--- src/rtl/alu_pkg.sv ---
// Shared types for the ALU issue arbiter: ALU control codes, legality check, requester count.
package alu_pkg;

  localparam int NREQ = 2;

  typedef enum logic [3:0] {
    ALU_AND = 4'b0000,
    ALU_OR  = 4'b0001,
    ALU_SUB = 4'b0010,
    ALU_SLT = 4'b0110,
    ALU_NOR = 4'b1100
  } alu_op_t;

  function automatic logic is_legal_op(input logic [3:0] op);
    case (op)
      ALU_AND, ALU_OR, ALU_SUB, ALU_SLT, ALU_NOR: is_legal_op = 1'b1;
      default:                                    is_legal_op = 1'b0;
    endcase
  endfunction

endpackage

--- src/rtl/alu_rr_arbiter.sv ---
// Two-way grant for the shared ALU. Round-robin on a last-grant pointer, or fixed
// priority to requester 0 when ALU_ARB_FIXED_PRIO_EN is defined.
module alu_rr_arbiter
  import alu_pkg::*;
(
  input  logic            clk,
  input  logic            rst_n,
  input  logic [NREQ-1:0] req,
  input  logic [NREQ-1:0] accept,
  output logic [NREQ-1:0] grant
);

`ifdef ALU_ARB_FIXED_PRIO_EN
  logic unused_fixed;
  assign unused_fixed = ^{clk, rst_n, accept};

  // NOTE: every always_comb output gets a default first so no latch is inferred.
  always_comb begin
    grant = '0;
    if (req[0])      grant = 2'b01;
    else if (req[1]) grant = 2'b10;
  end
`else
  logic lp;

  // NOTE: sequential state is written with non-blocking assignments only.
  always_ff @(posedge clk) begin
    if (!rst_n)         lp <= 1'b1;
    else if (accept[0]) lp <= 1'b0;
    else if (accept[1]) lp <= 1'b1;
  end

  // Contention goes to the requester that did not win last; lp resets to 1 so 0 wins first.
  always_comb begin
    grant = req;
    if (&req) grant = lp ? 2'b01 : 2'b10;
  end
`endif

endmodule

--- src/rtl/alu_issue_arbiter.sv ---
// Shares one ALU between two requesters through an issue register (S1) and a result
// register (S2). Build option ALU_ARB_FIXED_PRIO_EN selects fixed priority arbitration.
module alu_issue_arbiter
  import alu_pkg::*;
#(
  parameter int WIDTH = 32,
  parameter int TAG_W = 4
) (
  input  logic                  clk,
  input  logic                  rst_n,
  input  logic [NREQ-1:0]       req_valid,
  output logic [NREQ-1:0]       req_ready,
  input  logic [NREQ*4-1:0]     req_op,
  input  logic [NREQ*WIDTH-1:0] req_a,
  input  logic [NREQ*WIDTH-1:0] req_b,
  input  logic [NREQ*WIDTH-1:0] req_imm,
  input  logic [NREQ-1:0]       req_alusrc,
  input  logic [NREQ*TAG_W-1:0] req_tag,
  input  logic [NREQ-1:0]       flush,
  output logic [WIDTH-1:0]      alu_reg_data1,
  output logic [WIDTH-1:0]      alu_reg_data2,
  output logic [WIDTH-1:0]      alu_imm,
  output logic                  alu_alusrc,
  output logic [3:0]            alu_ctrl,
  input  logic [WIDTH-1:0]      alu_result,
  input  logic                  alu_zero,
  input  logic                  alu_overflow,
  output logic [NREQ-1:0]       rsp_valid,
  input  logic [NREQ-1:0]       rsp_ready,
  output logic [WIDTH-1:0]      rsp_result,
  output logic                  rsp_zero,
  output logic                  rsp_overflow,
  output logic                  rsp_err,
  output logic [TAG_W-1:0]      rsp_tag
);

  typedef struct packed {
    logic             owner;
    logic [3:0]       op;
    logic             alusrc;
    logic [WIDTH-1:0] a;
    logic [WIDTH-1:0] b;
    logic [WIDTH-1:0] imm;
    logic [TAG_W-1:0] tag;
  } s1_t;

  typedef struct packed {
    logic             owner;
    logic [WIDTH-1:0] result;
    logic             zero;
    logic             overflow;
    logic             err;
    logic [TAG_W-1:0] tag;
  } s2_t;

  logic            s1_valid, s2_valid;
  s1_t             s1_q, s1_d;
  s2_t             s2_q, s2_d;
  logic            advance, s1_free, s1_legal, acc_idx;
  logic [NREQ-1:0] grant, acc;

  assign advance   = ~s2_valid | rsp_ready[s2_q.owner];
  assign s1_free   = ~s1_valid | advance;
  assign req_ready = grant & {NREQ{s1_free}} & ~flush;
  assign acc       = req_valid & req_ready;
  assign acc_idx   = acc[1];
  assign s1_legal  = is_legal_op(s1_q.op);

  alu_rr_arbiter u_arb (
    .clk    (clk),
    .rst_n  (rst_n),
    .req    (req_valid),
    .accept (acc),
    .grant  (grant)
  );

  always_comb begin
    s1_d.owner  = acc_idx;
    s1_d.op     = acc_idx ? req_op[7:4]               : req_op[3:0];
    s1_d.alusrc = acc_idx ? req_alusrc[1]             : req_alusrc[0];
    s1_d.a      = acc_idx ? req_a[WIDTH +: WIDTH]     : req_a[0 +: WIDTH];
    s1_d.b      = acc_idx ? req_b[WIDTH +: WIDTH]     : req_b[0 +: WIDTH];
    s1_d.imm    = acc_idx ? req_imm[WIDTH +: WIDTH]   : req_imm[0 +: WIDTH];
    s1_d.tag    = acc_idx ? req_tag[TAG_W +: TAG_W]   : req_tag[0 +: TAG_W];
  end

  // An illegal op runs the ALU as AND but its response is overridden to a fixed error shape.
  always_comb begin
    s2_d.owner    = s1_q.owner;
    s2_d.tag      = s1_q.tag;
    s2_d.err      = ~s1_legal;
    s2_d.result   = s1_legal ? alu_result : '0;
    s2_d.zero     = s1_legal ? alu_zero : 1'b1;
    s2_d.overflow = s1_legal & alu_overflow;
  end

  // Flush of an owner overrides both the hold path and the S1-to-S2 move.
  always_ff @(posedge clk) begin
    if (!rst_n) begin
      s1_valid <= 1'b0;
      s2_valid <= 1'b0;
    end else begin
      if (|acc)                               s1_valid <= 1'b1;
      else if (advance || flush[s1_q.owner])  s1_valid <= 1'b0;

      if (advance)                 s2_valid <= s1_valid & ~flush[s1_q.owner];
      else if (flush[s2_q.owner])  s2_valid <= 1'b0;
    end
  end

  // NOTE: payload registers carry no reset; they are only observed behind their valid bit.
  always_ff @(posedge clk) begin
    if (|acc)   s1_q <= s1_d;
    if (advance) s2_q <= s2_d;
  end

  assign alu_ctrl      = (s1_valid && s1_legal) ? s1_q.op : ALU_AND;
  assign alu_reg_data1 = s1_valid ? s1_q.a   : '0;
  assign alu_reg_data2 = s1_valid ? s1_q.b   : '0;
  assign alu_imm       = s1_valid ? s1_q.imm : '0;
  assign alu_alusrc    = s1_valid & s1_q.alusrc;

  assign rsp_valid    = {s2_valid & s2_q.owner, s2_valid & ~s2_q.owner};
  assign rsp_result   = s2_q.result;
  assign rsp_zero     = s2_q.zero;
  assign rsp_overflow = s2_q.overflow;
  assign rsp_err      = s2_q.err;
  assign rsp_tag      = s2_q.tag;

endmodule

--- config.mk ---
export PLATFORM = asap7
export DESIGN_NAME = alu_issue_arbiter
export DESIGN_NICKNAME = d
export VERILOG_FILES = /design/src/rtl/alu_pkg.sv /design/src/rtl/alu_rr_arbiter.sv /design/src/rtl/alu_issue_arbiter.sv
export SDC_FILE = /design/constraint.sdc
export NUM_CORES = 1
export LEC_CHECK = 0
export BUFFER_PORTS_ARGS = -buffer_cell BUFx4_ASAP7_75t_R
export CORE_MARGIN = 1.2
export CORE_UTILIZATION = 45
export CORNER = TC
export CTS_CLUSTER_SIZE = 20
export DETAILED_ROUTE_END_ITERATION = 7
export GPL_TIMING_DRIVEN = 0
export HOLD_SLACK_MARGIN = 5.0
export PLACE_DENSITY = 0.74
export SYNTH_ARGS = -nofsm -noshare
export SYNTH_HDL_FRONTEND = slang
export SYNTH_SLANG_ARGS = --single-unit
--- constraint.sdc ---
# times in ps, capacitances in fF
create_clock -name clk -period 700 [get_ports clk]
set_input_delay 35 -clock clk [delete_from_list [all_inputs] [get_ports clk]]
set_output_delay 35 -clock clk [all_outputs]
set_load 1 [all_outputs]
==> results.yml, run 1 <==
clock_tree:
  cts_max_path_buffers: 2
  clock_latency_ps: 83
  clk_pin_slew_ps: 17
  root_buffer: "BUFx4"
  cts_resized: 0
  tritoncts: "built"
  cts_buffers: 17
  h-tree-depth: 4
  cts.sinks: 149
place:
  hpwl_mm: 2.50
  io_buffers: 395
  placed_area_um2: 151
  gp_congestion: 0.566
synth:
  synth_xor_area_share_pct: 0
  synthDistinctLibCells: 24
  synth_comb_area_leader: "compound AO/OA/AOI/OAI gates"
  seq_area_frac_synth_pct: 40.5
  ys_ff_latch: 149
  synthCells: 736
  syn_nets: 988
  yosys.area_share.simple_pct: 13.0
  yosys_warnings: 1
  syn_area_um2: 107
  syn_area_per_cell_um2: 0.146
  synth_compound_area_share_pct: 35.6
  synth_fa_ha_area_share_pct: 0
cells_and_area:
  nFillCells: 997
  multi_input_area_um2: 52.1
  nets: 1894
  area_growth_pct: 79.9
  ff_latch_area_um2: 43.4
  drive_above_1_share_pct: 63.5
  final_common_cell: "BUFx2"
  n_antenna_cell: 0
  final_cell_mix: "BUFx2 (581), BUFx4 (396), DFFHQNx1 (149)"
  fin_area_um2: 193
sta:
  relSlewSlack_pct: 76.3
  setup-violations-final: 0
  setup_tns_ps: 0
  drv_slew: 0
  clock_skew_ps: 4.44
  rsz0062_at_grt: "no"
  min_period_ps: 419
  period_share_pct: 59.8
  fmax_ghz: 2.39
  worst_slew_pin_slew_ps: 75.9
  hold_viol: 0
route:
  drc: 0
  m4_length_um: 467
  route.m3.wl_mm: 1.78
  dr_total_vias: 11112
  routedWlPerCell_um: 2.11
  drt_iter0_markers: 179
  antenna_left: 0
  routed_wl_mm: 3.72
  wl_m2_mm: 1.23
  drt_pass1_iterations: 3
  vias_per_cell: 6.30
power:
  p_int_uw: 656
  swShare_pct: 27.4
  switching_power_uw: 248
  p_leak_uw: 0.189
  powerDensity_nw_per_um2: 4690
  p_comb_share_pct: 30.8
  clockPowerShare_pct: 30.5
  power_frac_seq_pct: 38.7
  ir_drop_v: 0.00207
floorplan:
  dieArea_um2: 318
  core_area_um2: 233
  start_util_pct: 46.1
  die_h_um: 17.8
  ios: 396
  std_cell_rows: 56
  die_w_um: 17.8
job:
  maxCapViolCount: 0
min_path:
  min_path_type: "input pin to register"
  hold_depth: 5
  whs_endpoint: "s1_q[56]$_DFFE_PP_"
  holdCritStartpoint: "req_b[20]"
worst_setup_path:
  required_ps: 665
  critPathMaxStageDelay_ps: 57
  r2r-start: "u_arb.lp$_SDFFE_PN1P_"
  crit_buf_inv: 6
  ff2ff_path_depth: 9
  arrival_ps: 384
  r2r_end: "s1_q[44]$_DFFE_PP_"
  critical_path.cell_chain: "INVx1 > AO211x2 > BUFx2 > BUFx3 > BUFx2 > NOR2x1 > BUFx2 > BUFx4"
  endpoint_kind: "primary output"
  path_class: "register to primary output"
  worst_path_most_repeated_cell: "BUFx2"
  cp_max_fo: 10
  slowest_stage: "DFFHQNx1"
  reg2reg_slack_ps: 365
  critPathLaunchType: "register"
  crit_family: "buffers and inverters"
global_routing:
  track_usage_pct: 12.5
  grt_max_degree: 17
  grt_pass1_vias: 9783
  grt_pass1_wl_mm: 5.13
  overflow: 0
outcome:
  status: "completed"
per-stage QoR:
step | instances | util (%) | power, µW | worst slack, ps | hold slack (ps)
3_5_place_dp | 1243 | 64.8 | 563 | 369 | 52.3
5_1_grt | 1765 | 82.9 | 927 | 265 | 12.4
4_1_cts | 1531 | 75.6 | 866 | 279 | -17.5
2_1_floorplan | 736 | - | 469 | 425 | 29.3
6_report | 1765 | 82.9 | 905 | 281 | 15.0
3_3_place_gp | 1243 | 64.8 | 561 | 370 | 51.7
sequential cells by signal (all words and copies together) (netlist names):
| name | flops |
|---|---|
| s1_q | 106 |
| rsp_result | 32 |
| rsp_tag | 4 |
| rsp_err | 1 |
| rsp_overflow | 1 |
| rsp_zero | 1 |
| s1_valid | 1 |
| s2_q | 1 |
| s2_valid | 1 |
| u_arb.lp | 1 |
cells in the mapped netlist:
cell type,count,area share [%]
AND2x2,6,0.49
AND3x1,1,0.082
AND4x1,3,0.29
AO211x2,2,0.43
AO21x1,5,0.41
AOI21x1,3,0.33
AOI22x1,105,14
BUFx12f,5,1.2
BUFx2,88,6.0
BUFx3,13,1.1
BUFx4f,5,0.54
DFFHQNx1,149,41
INVx1,53,2.2
NAND2x1,41,3.3
NAND2x2,1,0.14
NOR2x1,101,8.2
NOR3x1,1,0.15
OA211x2,3,0.33
OA21x2,7,0.67
OA22x2,1,0.14
OAI21x1,1,0.11
OAI22x1,139,19
OR2x2,1,0.082
OR3x1,2,0.16
worst max-delay path by stage:
stage                                    end             startpoint  depth (start not counted)  slack [ps]
final                           req_ready[1]  u_arb.lp$_SDFFE_PN1P_                          8         281
after CTS                       req_ready[1]  u_arb.lp$_SDFFE_PN1P_                          8         279
after global placement          req_ready[1]  u_arb.lp$_SDFFE_PN1P_                          8         370
after floorplan           s1_q[14]$_DFFE_PP_  s2_valid$_SDFFE_PN0P_                          8         425
after detailed placement        req_ready[1]  u_arb.lp$_SDFFE_PN1P_                          8         369
after global routing            req_ready[1]  u_arb.lp$_SDFFE_PN1P_                          8         265
power by group through the flow:
| stage | Sequential, µW | Combinational, µW | Clock, µW |
|---|---|---|---|
| final | 350 | 279 | 276 |
| after CTS | 349 | 241 | 276 |
| after global routing | 352 | 292 | 283 |
| after detailed placement | 357 | 206 | 0 |
| after floorplan | 354 | 115 | 0 |
| after global placement | 356 | 205 | 0 |
area by class of cell:
class	count	area share, %
sequential	149	22.5
inverter	53	1.20
timing repair buffer	887	39.5
buffer	111	4.90
clock inverter	5	0.370
clock buffer	25	2.89
multi-input combinational	423	27.0
tap	112	1.69
timing repair:
| action | CTS | global route |
|---|---|---|
| setup buffers | 0 | 0 |
| endpoints found under the hold margin | 143 | 60 |
| hold buffers | 258 | 234 |
cell families (layout without fill, tap and decap cells):
family | after synthesis | in the layout
compound gates | 266 | 266
buf+inv | 164 | 1081
simple gates | 157 | 157
flops | 149 | 149
worst reg2reg max path, delay by kind of cell (launching register included):
| kind | cells | stage delay (ps) |
|---|---|---|
| buffers and inverters | 6 | 197 |
| AOI/OAI and AO/OA | 3 | 67 |
| DFF | 1 | 57 |
per-layer routing:
layer | part of all wire (%) | vias up | GRT usage [%]
M5 | 6.5 | 2 | 5.01
M2 | 33 | 5730 | 26.2
M7 | 0 | - | 0
M4 | 13 | 243 | 6.64
M3 | 48 | 746 | 23.8
M6 | 0 | 0 | 0
M1 | - | 4391 | -
Note: power is estimated with default switching activity, not from simulation.
==> inputs of run 2 (changes only) <==
ABC_AREA = 1   (was not set)
PLACE_DENSITY = 0.72   (was 0.74)
clock period = 400 ps   (was 700 ps; I/O delays follow)
==> results.yml, run 2 <==
sta:
  worst_slew_pin_slew_ps: 77.5
  drv_slew: 0
  hold_viol: 0
  clock_skew_ps: 5.54
  whs_ps: 9.46
  min_period_ps: 377
  rsz0062_at_grt: "no"
  setup_tns_ps: 0
  setup-violations-final: 0
  relSlewSlack_pct: 75.8
  fmax_ghz: 2.65
  period_share_pct: 94.3
clock_tree:
  cts_max_path_buffers: 2
  cts_resized: 0
  cts.sinks: 149
  h-tree-depth: 4
  root_buffer: "BUFx4"
  clk_pin_slew_ps: 16
  cts_buffers: 17
  cts_setup_buffers: 0
  clock_latency_ps: 85
  tritoncts: "built"
synth:
  synth_top_area_share_pct: 34.6
  synth_most_common_cell: "INVx1"
  synthArstFlopShare_pct: 0
  syn_area_um2: 126
  synthDistinctLibCells: 20
  synthTopCellsByArea: "DFFHQNx1 (35%), AOI21x1 (10%), OAI21x1 (10%)"
  syn_area_per_cell_um2: 0.109
  syn_nets: 1406
  yosysTopAreaCell: "DFFHQNx1"
  synthFlopType: "DFFHQNx1"
  ys_ff_latch: 149
  synth_common_cells: "INVx1 (262), DFFHQNx1 (149), AOI21x1 (110), NAND2x1 (110), OAI21x1 (110)"
  seq_area_frac_synth_pct: 34.6
  synthCells: 1154
  yosys_warnings: 1
cells_and_area:
  largest_reg_flops: 106
  fin_area_um2: 222
  n_antenna_cell: 0
  area_growth_pct: 76.6
  final_cell_mix: "BUFx2 (732), BUFx4 (396), INVx1 (262)"
  final_cells: 2338
  nets: 2455
  regMostFlops: "s1_q"
  final_common_cell: "BUFx2"
  drive_above_1_share_pct: 54.7
  fin_util_pct: 81.0
route:
  dr_total_vias: 13954
  routed_wl_mm: 4.58
  drc: 0
  routedWlPerCell_um: 1.96
  vias_per_cell: 5.97
  drt_pass1_iterations: 4
  antenna_left: 0
  drt_iter0_markers: 176
place:
  dp_cells: 1671
  io_buffers: 395
  gp_congestion: 0.594
  placed_area_um2: 169
  hpwl_mm: 2.88
worst_setup_path:
  cp_max_fo: 10
  r2r-start: "s1_valid$_SDFFE_PN0P_"
  required_ps: 380
  critPathMaxStageDelay_ps: 72
  crit_start: "s2_q[39]$_DFFE_PP_"
  ff2ff_path_depth: 9
  critical_path.cell_chain: "NOR2x1 > NAND2x1 > AOI21x1 > NOR2x2 > BUFx2 > BUFx4"
  reg2reg_slack_ps: 36
  critPathLaunchType: "register"
  endpoint_kind: "primary output"
  slowest_stage: "DFFHQNx1"
  crit_buf_inv: 2
  r2r_end: "s1_q[19]$_DFFE_PP_"
  path_class: "register to primary output"
  arrival_ps: 357
  crit_family: "buffers and inverters"
floorplan:
  core_area_um2: 274
  die_w_um: 19.1
  start_util_pct: 45.8
  die_h_um: 19.1
  std_cell_rows: 61
  dieArea_um2: 365
  ios: 396
min_path:
  min_path_type: "input pin to register"
  holdCritStartpoint: "rsp_ready[0]"
  hold_depth: 5
  whs_endpoint: "s1_valid$_SDFFE_PN0P_"
power:
  clockPowerShare_pct: 26.6
  switching_power_uw: 535
  swShare_pct: 31.3
  ir_drop_v: 0.00537
  p_int_uw: 1180
  powerDensity_nw_per_um2: 7710
  p_leak_uw: 0.214
  power_frac_seq_pct: 35.9
  p_comb_share_pct: 37.5
global_routing:
  track_usage_pct: 13.1
  overflow: 0
  grt_pass1_wl_mm: 6.10
  grt_max_degree: 17
  grt_pass1_vias: 12120
outcome:
  status: "completed"
job:
  maxCapViolCount: 0
run 2: cell types whose count changed after synthesis, sizes merged, moves of 5 or more:
cell and delta:
INV +209, OAI22 -139, OAI21 +109, AND3 +108
AOI21 +107, AOI22 -104, NAND2 +68, AO21 +37
AND2 +28, NOR2 +5
run 2: layout make-up:
| type | count | area [µm²] |
|---|---|---|
| Clock buffer | 21 | 4.33 |
| Multi-Input combinational cell | 631 | 62.1 |
| Buffer | 111 | 8.54 |
| Clock inverter | 11 | 1.69 |
| Fill cell | 1212 | 52.2 |
| Sequential cell | 149 | 43.4 |
| Tap cell | 122 | 3.56 |
| Timing Repair Buffer | 1031 | 86.7 |
| Inverter | 262 | 11.5 |
run 2: how the worst max path moves through the flow:
stage	to	cells past startpoint
2_1_floorplan	s1_q[15]$_DFFE_PP_	8
3_5_place_dp	s1_q[19]$_DFFE_PP_	8
3_3_place_gp	s1_q[18]$_DFFE_PP_	8
4_1_cts	req_ready[1]	8
6_report	req_ready[0]	6
5_1_grt	req_ready[0]	6
run 2: timing repair:
| item | in CTS | in global routing |
|---|---|---|
| setup endpoints to repair | 0 | 1 |
| endpoints found under the hold margin | 143 | 109 |
| hold buffers | 341 | 295 |
run 2: stage by stage:
| stage | worst slack, ps | total power, µW |
|---|---|---|
| CTS | 5.16 | 1630 |
| floorplan | 121 | 912 |
| detailed placement | 53.8 | 1090 |
| global placement | 53.5 | 1080 |
| global route | 9.84 | 1760 |
| finish | 23.0 | 1710 |
run 2: kinds of logic after synthesis:
group | count (synthesis) | share of synthesized area [%]
and+or+nand+nor | 363 | 25.5
AOI/OAI and AO/OA | 268 | 23.9
buffers and inverters | 374 | 16.0
DFF | 149 | 34.6
run 2: power groups by stage:
stage,registers [µW],clock network (µW),logic (µW)
2_1_floorplan,624,0,288
3_3_place_gp,626,0,457
3_5_place_dp,628,0,459
4_1_cts,614,456,557
5_1_grt,618,469,671
6_report,614,455,641
run 2: layer usage:
metal  GRT usage (%)  part of all wire, %  wire length, µm  vias up
M1                 -                    -                -     5580
M2              26.7                   32             1460     7076
M3              24.5                   49             2230     1006
M4              6.21                   12              553      286
M5              7.33                  7.3              335        4
M6                 0                0.022                1        2
M7                 0                0.065                3        -
run 2: worst reg2reg max path: cells and delay by family (launching register included):
kind	cells	stage delay (ps)
AND/OR/NAND/NOR	1	23
flip-flops	1	48
buffers and inverters	5	185
AO/OA/AOI/OAI	3	97
